File: config.mk
export PLATFORM = asap7
export DESIGN_NAME = nestedfor_pair_streamer_flat
export DESIGN_NICKNAME = d
export VERILOG_FILES = /design/src/rtl/nestedfor_pair_streamer_pkg.sv /design/src/rtl/nestedfor_pair_streamer_if.sv /design/src/rtl/nestedfor_pair_streamer_fifo.sv /design/src/rtl/nestedfor_pair_streamer.sv /design/src/flat_wrapper.sv
export SDC_FILE = /design/constraint.sdc
export NUM_CORES = 1
export LEC_CHECK = 0
export BUFFER_PORTS_ARGS = -buffer_cell BUFx4_ASAP7_75t_R
export CAP_MARGIN = 20
export CORE_ASPECT_RATIO = 1.4
export CORE_MARGIN = 3
export CORE_UTILIZATION = 63
export CORNER = TC
export CTS_BUF_LIST = BUFx16f_ASAP7_75t_R
export DETAILED_ROUTE_END_ITERATION = 8
export GPL_ROUTABILITY_DRIVEN = 0
export PLACE_DENSITY = 0.95
export SKIP_CTS_REPAIR_TIMING = 1
export SLEW_MARGIN = 20
export SYNTH_ARGS = -nofsm -noshare
export SYNTH_HDL_FRONTEND = slang
export SYNTH_SLANG_ARGS = --single-unit
export TNS_END_PERCENT = 50
File: constraint.sdc
# times in ps, capacitances in fF
create_clock -name clk -period 432 [get_ports clk]
set_clock_uncertainty 15 [all_clocks]
set_input_delay 21.6 -clock clk [delete_from_list [all_inputs] [get_ports clk]]
set_output_delay 21.6 -clock clk [all_outputs]
set_load 1 [all_outputs]
File: src/rtl/nestedfor_pair_streamer_pkg.sv
// Shared types and defaults for the nested-for pair streamer.
// The FSM state encoding and the pair-width helper live here.
package nestedfor_pair_streamer_pkg;

   typedef enum logic [1:0] {StIdle, StRun, StDrain, StDone} state_e;

   localparam int unsigned DW = 8;
   localparam int unsigned PW = 2 * DW;

   function automatic int unsigned pair_width(input int unsigned dw);
      return 2 * dw;
   endfunction

endpackage

File: src/rtl/nestedfor_pair_streamer_if.sv
// Upstream read port and downstream ready/valid pair stream of the streamer.
// The master modport is the streamer side.
interface nestedfor_pair_streamer_if #(
   parameter int unsigned DW = 8
);
   logic            up_re;
   logic            up_valid;
   logic [2*DW-1:0] up_pair;
   logic            m_valid;
   logic            m_ready;
   logic [2*DW-1:0] m_data;
   logic            m_last;

   modport master (
      output up_re, m_valid, m_data, m_last,
      input  up_valid, up_pair, m_ready
   );

   modport slave (
      input  up_re, m_valid, m_data, m_last,
      output up_valid, up_pair, m_ready
   );
endinterface

File: src/rtl/nestedfor_pair_streamer_fifo.sv
// Registered-pointer synchronous FIFO holding pairs, with occupancy output.
// Push when full and pop when empty are dropped.
module pair_sync_fifo #(
   parameter int unsigned PW    = 16,
   parameter int unsigned DEPTH = 4
) (
   input  logic                     clk,
   input  logic                     rst,
   input  logic                     push,
   input  logic                     pop,
   input  logic [PW-1:0]            wdata,
   output logic [PW-1:0]            rdata,
   output logic [$clog2(DEPTH):0]   occ
);
   localparam int unsigned PtrW = $clog2(DEPTH);

   logic [PtrW-1:0]   wr_ptr_q, wr_ptr_d, rd_ptr_q, rd_ptr_d;
   logic [PtrW:0]     occ_q, occ_d;
   logic [PW-1:0]     mem_q [DEPTH];
   logic [PW-1:0]     mem_d [DEPTH];
   logic              do_push, do_pop;

   always_comb begin
      do_push  = push && (occ_q != (PtrW+1)'(DEPTH));
      do_pop   = pop && (occ_q != '0);
      wr_ptr_d = wr_ptr_q;
      rd_ptr_d = rd_ptr_q;
      occ_d    = occ_q;
      mem_d    = mem_q;
      // Power-of-2 depth lets the pointers wrap by plain overflow.
      if (do_push) begin
         mem_d[wr_ptr_q] = wdata;
         wr_ptr_d        = wr_ptr_q + PtrW'(1);
      end
      if (do_pop) rd_ptr_d = rd_ptr_q + PtrW'(1);
      if (do_push && !do_pop)      occ_d = occ_q + (PtrW+1)'(1);
      else if (!do_push && do_pop) occ_d = occ_q - (PtrW+1)'(1);
   end

   always_ff @(posedge clk) begin
      if (rst) begin
         wr_ptr_q <= '0;
         rd_ptr_q <= '0;
         occ_q    <= '0;
      end else begin
         wr_ptr_q <= wr_ptr_d;
         rd_ptr_q <= rd_ptr_d;
         occ_q    <= occ_d;
      end
   end

   always_ff @(posedge clk) begin
      mem_q <= mem_d;
   end

   assign rdata = mem_q[rd_ptr_q];
   assign occ   = occ_q;
endmodule

File: src/rtl/nestedfor_pair_streamer.sv
// Consumes pairs from the upstream nested-for FIFO under credit control and
// re-issues them as a ready/valid stream with a last marker, count and done pulse.
module nestedfor_pair_streamer
   import nestedfor_pair_streamer_pkg::*;
#(
   parameter int unsigned DW    = 8,
   parameter int unsigned AW    = 8,
   parameter int unsigned DEPTH = 4,
   parameter int unsigned CW    = 2 * AW
) (
   input  logic                         clk,
   input  logic                         rst,
   input  logic                         start,
   nestedfor_pair_streamer_if.master    bus,
   output logic                         busy,
   output logic                         done,
   output logic [CW-1:0]                pair_count
);
   localparam int unsigned PairW = pair_width(DW);
   localparam int unsigned OccW  = $clog2(DEPTH) + 1;

   state_e          state_q, state_d;
   logic            re_q, re_d;
   logic [CW-1:0]   count_q, count_d;
   logic [OccW-1:0] occ;
   logic [PairW-1:0] head;
   logic            push, pop, end_det;
   logic            up_re, m_valid, m_last;

   pair_sync_fifo #(
      .PW    (PairW),
      .DEPTH (DEPTH)
   ) u_fifo (
      .clk   (clk),
      .rst   (rst),
      .push  (push),
      .pop   (pop),
      .wdata (bus.up_pair),
      .rdata (head),
      .occ   (occ)
   );

   always_comb begin
      state_d = state_q;
      count_d = count_q;
      up_re   = 1'b0;
      m_valid = 1'b0;
      m_last  = 1'b0;
      done    = 1'b0;
      // up_valid is only fresh the cycle after a read; otherwise it is a held copy.
      push    = (state_q == StRun) && re_q && bus.up_valid;
      end_det = (state_q == StRun) && re_q && !bus.up_valid;
      unique case (state_q)
         StIdle: begin
            if (start) begin
               state_d = StRun;
               count_d = '0;
            end
         end
         StRun: begin
            // The newest entry might be the final pair, so hold it back.
            m_valid = (occ >= OccW'(2));
            if (end_det) state_d = StDrain;
            else         up_re   = (int'(occ) + int'(re_q)) < int'(DEPTH);
         end
         StDrain: begin
            m_valid = (occ != '0);
            m_last  = (occ == OccW'(1));
            if (occ == '0) state_d = StDone;
         end
         StDone: begin
            done    = 1'b1;
            state_d = StIdle;
         end
         default: state_d = StIdle;
      endcase
      if (push) count_d = count_q + CW'(1);
      re_d = up_re;
   end

   always_ff @(posedge clk) begin
      if (rst) begin
         state_q <= StIdle;
         re_q    <= 1'b0;
         count_q <= '0;
      end else begin
         state_q <= state_d;
         re_q    <= re_d;
         count_q <= count_d;
      end
   end

   assign pop         = m_valid && bus.m_ready;
   assign bus.up_re   = up_re;
   assign bus.m_valid = m_valid;
   assign bus.m_last  = m_last;
   assign bus.m_data  = head;
   assign busy        = (state_q != StIdle);
   assign pair_count  = count_q;
endmodule

File: src/flat_wrapper.sv
// flat-port wrapper written by rule: the top's interface ports become plain ports
module nestedfor_pair_streamer_flat import nestedfor_pair_streamer_pkg::*;
#(
   parameter int unsigned DW    = 8,
   parameter int unsigned AW    = 8,
   parameter int unsigned DEPTH = 4,
   parameter int unsigned CW    = 2 * AW
)
  (clk, rst, start, busy, done, pair_count, bus_up_re, bus_m_valid, bus_m_data, bus_m_last, bus_up_valid, bus_up_pair, bus_m_ready);
  nestedfor_pair_streamer_if #(.DW(DW)) bus_i ();
  input  logic clk;
  input  logic rst;
  input  logic start;
  output logic busy;
  output logic done;
  output logic [CW-1:0] pair_count;
  output wire logic [$bits(bus_i.up_re)-1:0] bus_up_re;
  output wire logic [$bits(bus_i.m_valid)-1:0] bus_m_valid;
  output wire logic [$bits(bus_i.m_data)-1:0] bus_m_data;
  output wire logic [$bits(bus_i.m_last)-1:0] bus_m_last;
  input wire logic [$bits(bus_i.up_valid)-1:0] bus_up_valid;
  input wire logic [$bits(bus_i.up_pair)-1:0] bus_up_pair;
  input wire logic [$bits(bus_i.m_ready)-1:0] bus_m_ready;
  assign bus_up_re = bus_i.up_re;
  assign bus_m_valid = bus_i.m_valid;
  assign bus_m_data = bus_i.m_data;
  assign bus_m_last = bus_i.m_last;
  assign bus_i.up_valid = bus_up_valid;
  assign bus_i.up_pair = bus_up_pair;
  assign bus_i.m_ready = bus_m_ready;
  nestedfor_pair_streamer #(.DW(DW), .AW(AW), .DEPTH(DEPTH), .CW(CW)) u_core (.clk(clk), .rst(rst), .start(start), .bus(bus_i), .busy(busy), .done(done), .pair_count(pair_count));
endmodule
Word level (Yosys, flattened, before mapping)
Cells that the tools add are included.
{ "totals": {"ff_bits": 90, "inputBits": 21, "wordCells": 72} }
{ "op_classes": {"addsub": 6, "order_cmp": 5, "eq_ne": 8, "n_mux": 20, "bitwise_logic": 2, "reduce_logical": 21} }
{ "ops": {"columns": ["operator", "count"], "rows": [
  ["$mux 16", 6],
  ["$bwmux 64", 1],
  ["$bmux 16 s2", 1],
  ["$demux 16 s2", 1],
  ["$lt 32x4->1 const B", 1],
  ["$add 16x1->16 const B", 1],
  ["$logic_and 1x1->1", 9],
  ["$pmux 2 s4", 1],
  ["$reduce_bool 2->1", 4],
  ["$ge 3x3->1 const B", 2],
  ["$mux 2", 3],
  ["$mux 3", 2],
  ["$not 2->3", 2],
  ["$add 2x1->2 const B", 2],
  ["$add 3x1->4", 1],
  ["$eq 2x2->1 const B", 2],
  ["$mux 1", 4],
  ["$ne 2x1->1 const B", 2],
  ["$add 3x1->3 const B", 1],
  ["$eq 3x1->1 const B", 1],
  ["$ge 3x2->1 const B", 1],
  ["$logic_not 1->1", 3],
  ["$logic_not 3->1", 1],
  ["$lt 3x1->1 const B", 1],
  ["other kinds (9)", 9]
]} }

Depth between registers and ports, before layout
Gate-level depths: netlist of run 1.
{ "logic_depth": {"depth_word": 8, "ltp_mapped": 8, "depth_no_buf": 5} }

Hierarchy
A second synthesis of run 1 with hierarchy kept.
{ "unflattened": {"hier_cells": 535, "area_unflattened_um2": 64.896} }
{ "by_module_without_submodules": {"columns": ["module", "n_inst", "cells_each", "area_per_inst_um2", "seq_area_each_um2"], "rows": [
  ["pair_sync_fifo", 1, 399, 49.193, 20.704],
  ["nestedfor_pair_streamer", 1, 136, 15.703, 5.540]
]} }

Least setup slack after synthesis of run 1
OpenSTA, ideal clock, no wires.
{ "synth_path": {"path_type": "reg2reg", "startpoint": "register u_core.count_q[3] (netlist: u_core.pair_count[3])", "endpoint": "register u_core.count_q[15] (netlist: u_core.pair_count[15])", "setup_ps": 21.5, "t_arrival_ps": 273.3, "required_ps": 395.5, "path_slack_ps": 122.2, "path_stages_with_launch": 6, "cell_sequence": "DFFHQNx1 OR5x1 OR2x2 OR5x1 OR4x1 AOI21x1"} }
{ "synth_via": {"elab_chain_len": 2} }
{ "synth_lines": {"columns": ["element", "line", "source"], "rows": [
  ["start: declaration", "nestedfor_pair_streamer.sv:24", "logic [CW-1:0] count_q, count_d;"],
  ["start signal: assignment", "nestedfor_pair_streamer.sv:89", "count_q <= count_d;"],
  ["$add 16x1->16", "nestedfor_pair_streamer.sv:77", "if (push) count_d = count_q + CW'(1);"],
  ["$mux 16", "nestedfor_pair_streamer.sv:77", null]
]} }
Every way passes these cells.
A chain may end at the register's enable or synchronous reset.

Worst setup path after layout of run 1
{ "layout_path": {"startpoint": "register u_core.u_fifo.rd_ptr_q[1]", "endpoint": "output port bus_m_data[12]"} }
{ "layout_via": {"elab_chain_len": 4} }
{ "layout_lines": {"columns": ["element", "line", "source"], "rows": [
  ["start: declaration", "nestedfor_pair_streamer_fifo.sv:17", "logic [PtrW-1:0] wr_ptr_q, wr_ptr_d, rd_ptr_q, rd_ptr_d;"],
  ["start signal: assignment", "nestedfor_pair_streamer_fifo.sv:47", "rd_ptr_q <= rd_ptr_d;"],
  ["$not 2->3 (implied by the code)", "nestedfor_pair_streamer_fifo.sv:56", "assign rdata = mem_q[rd_ptr_q];"],
  ["$bmux 16 s2", "nestedfor_pair_streamer_fifo.sv:56", null],
  ["$mux 16 (implied by the code) (2 in series)", "nestedfor_pair_streamer_fifo.sv:56", null],
  ["end: declaration", "flat_wrapper.sv:19", "output wire logic [$bits(bus_i.m_data)-1:0] bus_m_data;"]
]} }
Every way passes these cells. The select of a mux whose other input is x is not followed.

==> flow_metrics.py, run 1 <==
metrics = {
    "sta": {
        "worst_pin_slew_ps": 122,
        "rsz0062_at_grt": "false",
        "worst_slack_ps": 81.1,
        "min_period_ps": 351,
        "max-slew-margin-rel": 0.619,
        "post-route-period-util": 0.812,
        "drv_slew": 0,
        "hold_viol": 0,
        "finalSetupViolCount": 0,
        "max_freq_mhz": 2850,
        "setup_tns_ps": 0,
    },
    "worst_hold_path": {
        "min_path_type": "in2reg",
    },
    "placement": {
        "dp_slack_ps": 89.3,
        "placed_area_um2": 70.9,
        "io_buffers": 57,
        "dp_hpwl_um": 885,
    },
    "power": {
        "max-vdd-ir-drop_mv": 4.23,
        "powerDensity_nw_per_um2": 9800,
        "p_leak_nw": 72.2,
    },
    "detailed_routing": {
        "drt_iter0_drc": 102,
        "avgViaCountPerCell": 6.76,
        "drc": 0,
        "wl_per_cell_um": 1.88,
        "wl_m2_um": 422,
        "firstDrtPassIters": 4,
        "route.m4.wl_um": 123,
        "ant_nets": 0,
        "dr_wl_m3_um": 654,
        "vias": 4541,
        "wl_um": 1260,
    },
    "cells_and_area": {
        "antenna_cells": 0,
        "regArea_um2": 26.3,
        "fin_nets": 602,
        "area_growth_pct": 17.5,
        "nFillCells": 445,
        "drive_above_1_share": 0.360,
        "design_area_um2": 75.7,
        "multi_input_area_um2": 32.6,
    },
    "floorplan": {
        "rows": 43,
        "ios": 58,
        "fp.dieH_um": 18.0,
        "coreArea_um2": 98.4,
        "start_util": 0.654,
        "die_w_um": 14.5,
        "dieArea_um2": 261,
    },
    "cts": {
        "cts_max_level": 3,
        "clk_latency_ps": 49,
        "clkTransAtPathRegs_ps": 12,
        "cts_inserted_buffers": 9,
        "clock_sinks": 90,
        "cts_root_buf": "BUFx16f",
        "tritoncts": "built",
        "cts_max_path_buffers": 2,
    },
    "synthesis": {
        "yosysSeqAreaShare": 0.408,
        "syn_avg_cell_area_um2": 0.123,
        "syn_area_um2": 64.4,
        "yosysWarningCount": 1,
        "synth_seq_cells": 90,
        "synth_cell_types": 28,
        "async_flop_share": 0,
        "synth_fp_nets": 544,
        "synth-main-ff-cell": "DFFHQNx1",
        "synth_cells": 523,
    },
    "worst_setup_path": {
        "crit_type": "reg2out",
        "crit_buf_inv": 2,
        "crit_fanout": 29,
        "cp-start-kind": "flop",
        "cp_data_required_time_ps": 395,
        "critical_path.cell_chain": "BUFx6f > NAND2x1 > OA211x2 > AO21x1 > BUFx4",
        "cp_slowest_cell": "DFFHQNx2",
        "path_delay_family": "flip-flops",
        "slowest_delay_ps": 108,
        "arrival_ps": 314,
        "end_kind": "primary output",
    },
    "outcome": {
        "outcome": "finished clean",
    },
    "global_routing": {
        "grt_pass1_vias": 4299,
        "grt_pass1_wl_um": 2030,
        "grt-ovfl-total": 0,
        "grt_use_total": 0.0585,
        "grt_max_degree": 34,
    },
    "run": {
        "drv_cap": 0,
    },
}
## report_power, final
| group | internal (mW) | switching (mW) | total, mW |
|---|---|---|---|
| Sequential | 0.292 | 0.0220 | 0.314 |
| Combinational | 0.106 | 0.0589 | 0.165 |
| Clock | 0.162 | 0.100 | 0.263 |
| Total | 0.560 | 0.181 | 0.741 |
## layout by cell type (no fill, tap or decap), types with 2 or more instances in the layout
cell type  count
OR4x1         11
OA21x2        72
OR5x1          5
AND2x2         7
INVx2          4
OA211x2       22
BUFx16f       10
XNOR2x2        2
AND3x1        13
INVx3          2
AND4x1         3
NAND2x1       88
AOI211x1       3
INVx1         64
NOR2x1        27
OAI21x1        5
OR2x2          6
AOI21x1        9
OAI22x1        2
DFFHQNx1      89
AO21x1        40
OR3x1         11
BUFx3          8
BUFx4         57
BUFx2         17
## per-layer routing
| metal | vias to the layer above | track usage | share of wire |
|---|---|---|---|
| M7 | - | 0 | 0 |
| M6 | 0 | 0 | 0 |
| M5 | 0 | 0.0212 | 0.048 |
| M4 | 39 | 0.0290 | 0.098 |
| M3 | 220 | 0.123 | 0.52 |
| M2 | 2434 | 0.110 | 0.33 |
| M1 | 1848 | - | - |
## layout make-up
type                    count  share of cell area
inverters                  64              0.0370
repair buffers             83               0.104
clock buffers              10              0.0424
well taps                  86              0.0331
flip-flops and latches     90               0.347
multi-input cells         333               0.431
clock inverters             6             0.00501
## per-stage QoR
| step | util | power, mW | hold WS [ps] | cells |
|---|---|---|---|---|
| 2_1_floorplan | - | 0.430 | 17.4 | 523 |
| 3_3_place_gp | 0.720 | 0.480 | 43.0 | 639 |
| 3_5_place_dp | 0.720 | 0.484 | 43.9 | 639 |
| 4_1_cts | 0.756 | 0.742 | -9.13 | 655 |
| 5_1_grt | 0.769 | 0.762 | 7.90 | 672 |
| 6_report | 0.769 | 0.741 | 8.44 | 672 |
## state kept, by name (all words and copies together), names as in the netlist
signal	cells
u_core.u_fifo.rd_ptr_q	2
u_core.u_fifo.mem_q	64
u_core.u_fifo.occ	3
u_core.u_fifo.wr_ptr_q	2
u_core.re_q	1
u_core.pair_count	16
u_core.state_q	2
## Yosys cell counts, types with 5 or more instances
library cell,instances,area share
OR4x1,11,0.017
OR5x1,5,0.0091
OR3x1,11,0.015
OA21x2,72,0.11
AOI21x1,9,0.016
OR2x2,6,0.0082
OA211x2,22,0.040
NAND2x1,88,0.12
BUFx2,29,0.033
AND3x1,13,0.018
BUFx3,7,0.0095
DFFHQNx1,90,0.41
AND2x2,7,0.0095
NOR2x1,27,0.037
AO21x1,40,0.054
INVx1,64,0.043
OAI21x1,5,0.0091
## worst reg2reg max path: stages (launching register included)
cell	delay, ps
DFFHQNx1	79
OR4x1	71
BUFx3	42
OR5x1	65
OR4x1	46
AOI21x1	13
## path summary, 6_finish.rpt
kind | startpoint | end | slack [ps] | depth (start not counted)
hold reg to reg | u_core.u_fifo.mem_q[49] | u_core.u_fifo.mem_q[49] | 51 | 2
setup reg to reg | u_core.state_q[0] | u_core.pair_count[15] | 88 | 5
hold / removal | rst | u_core.pair_count[15] | 8 | 3
setup / recovery | u_core.u_fifo.rd_ptr_q[1] | bus_m_data[12] | 81 | 5
## cells by family (layout without fill, tap and decap cells)
logic type,after synthesis,after routing,share of synthesized area
AOI/OAI and AO/OA,156,156,0.255
xor gates and xnor gates,3,3,0.00747
buffers and inverters,100,163,0.0858
DFF,90,90,0.408
and+or+nand+nor,174,174,0.245
Note: power is estimated with default switching activity, not from simulation.
==> run 2, diff against run 1 <==
CORE_UTILIZATION = 59   (was 63)
PLACE_DENSITY = 0.9   (was 0.95)
clock period = 335 ps   (was 432 ps; I/O delays follow)
==> flow_metrics.py, run 2 (synthesis results as in run 1) <==
metrics = {
    "global_routing": {
        "grt_use_total": 0.0550,
        "grt_pass1_wl_um": 2000,
        "grt_pass1_vias": 4206,
        "grt-ovfl-total": 0,
        "grt_max_degree": 66,
    },
    "cts": {
        "cts_root_buf": "BUFx16f",
        "cts_inserted_buffers": 9,
        "clk_latency_ps": 48,
        "cts_max_path_buffers": 2,
        "clkTransAtPathRegs_ps": 12,
        "tritoncts": "built",
        "cts_max_level": 3,
        "clock_sinks": 90,
    },
    "floorplan": {
        "dieArea_um2": 272,
        "start_util": 0.616,
        "coreArea_um2": 105,
        "rows": 44,
        "fp.dieH_um": 18.4,
        "ios": 58,
        "die_w_um": 14.8,
    },
    "detailed_routing": {
        "firstDrtPassIters": 4,
        "drc": 0,
        "ant_nets": 0,
        "avgViaCountPerCell": 6.67,
        "drt_iter0_drc": 132,
        "vias": 4552,
        "wl_um": 1260,
        "wl_per_cell_um": 1.84,
    },
    "worst_setup_path": {
        "cp_data_required_time_ps": 303,
        "crit_type": "reg2out",
        "cp-start-kind": "flop",
        "arrival_ps": 284,
        "crit_fanout": 65,
        "end_kind": "primary output",
    },
    "cells_and_area": {
        "final_cell_mix": "DFFHQNx1 (89), NAND2x1 (88), OA21x2 (72)",
        "fin_nets": 610,
        "layout_commonest_cell": "DFFHQNx1",
        "top_register": "u_core.u_fifo.mem_q",
        "nFillCells": 494,
        "design_area_um2": 77.7,
        "multi_input_area_um2": 32.6,
        "antenna_cells": 0,
        "drive_above_1_share": 0.369,
        "finish.utilization": 0.743,
        "area_growth_pct": 20.6,
        "largest_reg_flops": 64,
        "regArea_um2": 26.3,
    },
    "sta": {
        "hold_viol": 0,
        "worst_slack_ps": 18.8,
        "rsz0062_at_grt": "false",
        "worst_pin_slew_ps": 141,
        "setup_tns_ps": 0,
        "max-slew-margin-rel": 0.559,
        "max_freq_mhz": 3160,
        "finalSetupViolCount": 0,
        "drv_slew": 0,
        "min_period_ps": 316,
        "post-route-period-util": 0.944,
    },
    "outcome": {
        "outcome": "finished clean",
    },
    "placement": {
        "dp_hpwl_um": 872,
        "dp_slack_ps": 18.6,
        "placed_area_um2": 71.9,
        "io_buffers": 57,
    },
    "power": {
        "totalPowerFinal_mw": 1.04,
        "p_leak_nw": 76.4,
        "powerDensity_nw_per_um2": 13400,
        "max-vdd-ir-drop_mv": 5.25,
    },
    "run": {
        "drv_cap": 0,
    },
    "worst_hold_path": {
        "min_path_type": "in2reg",
    },
}
[run 2: cell count changes in the layout (fill, tap and decap cells not counted), sizes merged]
| cell | change |
|---|---|
| INV | -4 |
| BUF | +12 |
[run 2: layout make-up]
cell class / count / share of cell area
Multi-Input combinational cell: 333 / 0.420
Sequential cell: 90 / 0.338
Inverter: 64 / 0.0360
Clock buffer: 14 / 0.0578
Timing Repair Buffer: 91 / 0.114
Tap cell: 88 / 0.0330
Clock inverter: 2 / 0.00150
[run 2: routing by layer]
layer,track usage,share of wire,routed length (µm)
M2,0.105,0.34,434
M3,0.114,0.50,624
M4,0.0308,0.12,150
M5,0.0165,0.038,48
M6,0,0,0
M7,0,0,0
[run 2: critical path: stages, from the launching register on]
cell and delay, ps:
DFFHQNx2 56, BUFx6f 40, NAND2x1 17, OA211x2 41, AO21x1 23, BUFx4 26
[run 2: metrics by stage]
stage,cells,hold slack [ps]
after floorplan,523,12.6
after global routing,682,3.87
after CTS,665,-13.7
after global placement,649,38.1
after detailed placement,649,38.4
final,682,3.67
[run 2: path summary, 6_finish.rpt]
kind / from / to / slack (ps) / depth (start not counted)
max reg2reg: u_core.pair_count[1] / u_core.pair_count[15] / 22 / 5
min reg2reg: u_core.u_fifo.mem_q[51] / u_core.u_fifo.mem_q[51] / 51 / 2
max: u_core.u_fifo.rd_ptr_q[1] / bus_m_data[13] / 19 / 5
min: rst / u_core.pair_count[14] / 4 / 3
[run 2: power by group]
group,switching (mW),total (mW),internal [mW]
registers,0.0258,0.402,0.376
logic,0.0776,0.216,0.138
clock network,0.133,0.420,0.287
total,0.237,1.04,0.801
==> run 3, diff against run 2 <==
--- a/config.mk
+++ b/config.mk
@@ -7,2 +7,3 @@
 export LEC_CHECK = 0
+export ABC_AREA = 1
 export BUFFER_PORTS_ARGS = -buffer_cell BUFx4_ASAP7_75t_R
==> constraint.sdc (replaced) <==
# times in ps, capacitances in fF
create_clock -name clk -period 335 [get_ports clk]
set_clock_uncertainty 15 [all_clocks]
set_input_delay 0 -clock clk [delete_from_list [all_inputs] [get_ports clk]]
set_output_delay 0 -clock clk [all_outputs]
set_load 1 [all_outputs]
==> flow_metrics.py, run 3 <==
metrics = {
    "outcome": {
        "outcome": "finished clean",
    },
    "global_routing": {
        "grt_pass1_vias": 4362,
        "grt-ovfl-total": 0,
        "grt_max_degree": 35,
        "grt_use_total": 0.0540,
        "grt_pass1_wl_um": 2020,
    },
    "sta": {
        "finalSetupViolCount": 0,
        "min_period_ps": 318,
        "max-slew-margin-rel": 0.551,
        "worst_pin_slew_ps": 144,
        "hold_viol": 0,
        "rsz0062_at_grt": "false",
        "drv_slew": 0,
        "setup_tns_ps": 0,
        "post-route-period-util": 0.950,
        "max_freq_mhz": 3140,
    },
    "worst_setup_path": {
        "end_kind": "flop",
        "crit_fanout": 32,
        "worst-path-stages": 8,
        "slowest_delay_ps": 81,
        "cp_data_required_time_ps": 359,
        "crit_buf_inv": 2,
        "arrival_ps": 342,
        "reg2reg_depth": 8,
        "cp-start-kind": "flop",
        "critPathLaunch": "u_core.state_q[0]",
        "cp_slowest_cell": "DFFHQNx1",
        "path_delay_family": "simple AND/OR/NAND/NOR gates",
        "critical_path.cell_chain": "INVx4 > NAND2x2 > NOR2x2 > OAI21x1 > OR3x1 > BUFx6f > NOR2x1 > AOI21x1",
        "r2r_start": "u_core.state_q[0]",
        "crit_type": "reg2reg",
    },
    "cells_and_area": {
        "largest_reg_flops": 64,
        "finish.utilization": 0.713,
        "fin_nets": 628,
        "drive_above_1_share": 0.240,
        "layout_commonest_cell": "NOR2x1",
        "nFillCells": 538,
        "design_area_um2": 79.8,
        "top_register": "u_core.u_fifo.mem_q",
        "area_growth_pct": 17.1,
        "antenna_cells": 0,
        "layoutNonFillerInstCount": 704,
        "final_cell_mix": "NOR2x1 (93), DFFHQNx1 (90), AO21x1 (73), AOI21x1 (73), BUFx4 (57)",
    },
    "detailed_routing": {
        "drt_iter0_drc": 71,
        "wl_per_cell_um": 1.81,
        "ant_nets": 0,
        "vias": 4600,
        "firstDrtPassIters": 3,
        "drc": 0,
        "wl_um": 1270,
        "avgViaCountPerCell": 6.53,
    },
    "synthesis": {
        "synth-main-ff-cell": "DFFHQNx1",
        "async_flop_share": 0,
        "yosys.area_share.simple": 0.245,
        "syn_area_um2": 68.2,
        "synth_cells": 523,
        "synth-compound-area-share": 0.273,
        "synth_fp_nets": 544,
        "synth.most_common_cell": "NOR2x1",
        "synth_seq_cells": 90,
        "synth_comb_area_leader": "compound AO/OA/AOI/OAI gates",
        "synth-xor-area-share": 0.00471,
        "synth_area_leaders": "DFFHQNx1 (39%), AOI21x1 (12%), NOR2x1 (12%)",
        "yosysWarningCount": 1,
        "synth_common_cells": "NOR2x1 (93), DFFHQNx1 (90), AO21x1 (73), AOI21x1 (73), NAND2x1 (44)",
        "syn_avg_cell_area_um2": 0.130,
        "yosysSeqAreaShare": 0.385,
        "synth_top_cell_by_area": "DFFHQNx1",
        "synth_cell_types": 27,
        "yosysTopAreaCellShare": 0.385,
        "synth_adder_area_share": 0,
    },
    "floorplan": {
        "fp.dieH_um": 18.7,
        "start_util": 0.609,
        "ios": 58,
        "rows": 46,
        "dieArea_um2": 282,
        "coreArea_um2": 112,
        "die_w_um": 15.1,
    },
    "cts": {
        "cts_root_buf": "BUFx16f",
        "clk_latency_ps": 48,
        "cts_max_path_buffers": 2,
        "clock_sinks": 90,
        "clkTransAtPathRegs_ps": 12,
        "tritoncts": "built",
        "cts_max_level": 3,
        "cts_inserted_buffers": 9,
    },
    "run": {
        "drv_cap": 0,
    },
    "placement": {
        "dp.cells": 648,
        "dp_hpwl_um": 941,
        "placed_area_um2": 73.1,
        "io_buffers": 57,
    },
    "power": {
        "p_leak_nw": 78.3,
        "powerDensity_nw_per_um2": 12100,
        "max-vdd-ir-drop_mv": 4.26,
    },
    "worst_hold_path": {
        "holdPathStages": 4,
        "min_path_type": "in2reg",
        "hold_path.startpoint": "rst",
    },
}
[run 3: worst reg2reg max path, delay by kind of cell (launching register included)]
kind                   cells  stage delay (ps)
AO/OA/AOI/OAI              2               45
flip-flops                 1               81
buffers and inverters      2               62
AND/OR/NAND/NOR            4              107
[run 3: logic make-up after synthesis]
kind of cell,Yosys count
buffers and inverters,71
AND/OR/NAND/NOR,183
XOR/XNOR,2
flip-flops,90
AO/OA/AOI/OAI,177
[run 3: final cells by class]
type,instances,area (µm²),area share
multi-input combinational,362,35.6,0.446
sequential,90,26.2,0.329
timing repair buffer,106,9.75,0.122
clock buffer,11,3.53,0.0442
tap,92,2.68,0.0336
inverter,38,1.71,0.0214
clock inverter,5,0.292,0.00365
[run 3: path summary, 6_finish.rpt]
| path | endpoint | slack (ps) |
|---|---|---|
| worst min-delay path | u_core.pair_count[7] | 3 |
| worst max-delay path | u_core.u_fifo.mem_q[13] | 17 |
| worst max register to register | u_core.u_fifo.mem_q[13] | 17 |
| worst min register to register | u_core.u_fifo.mem_q[19] | 37 |
[run 3: per-layer routing]
layer	GRT usage	vias to the layer above	routed length, µm
M1	-	1891	-
M2	0.101	2477	431
M3	0.116	197	665
M4	0.0257	35	131
M5	0.0186	0	43
M6	0	0	0
M7	0	-	0
[run 3: report_power, final]
part	switching [mW]	internal, mW
combinational	0.0921	0.119
sequential	0.0246	0.371
clock	0.128	0.228
[run 3: through the flow]
stage	hold WS [ps]	power [mW]	worst slack, ps
floorplan	-11.3	0.543	44.4
global placement	12.3	0.606	26.9
detailed placement	12.2	0.609	18.8
CTS	-39.5	0.961	20.8
global route	1.87	0.989	4.66
finish	2.76	0.963	16.8
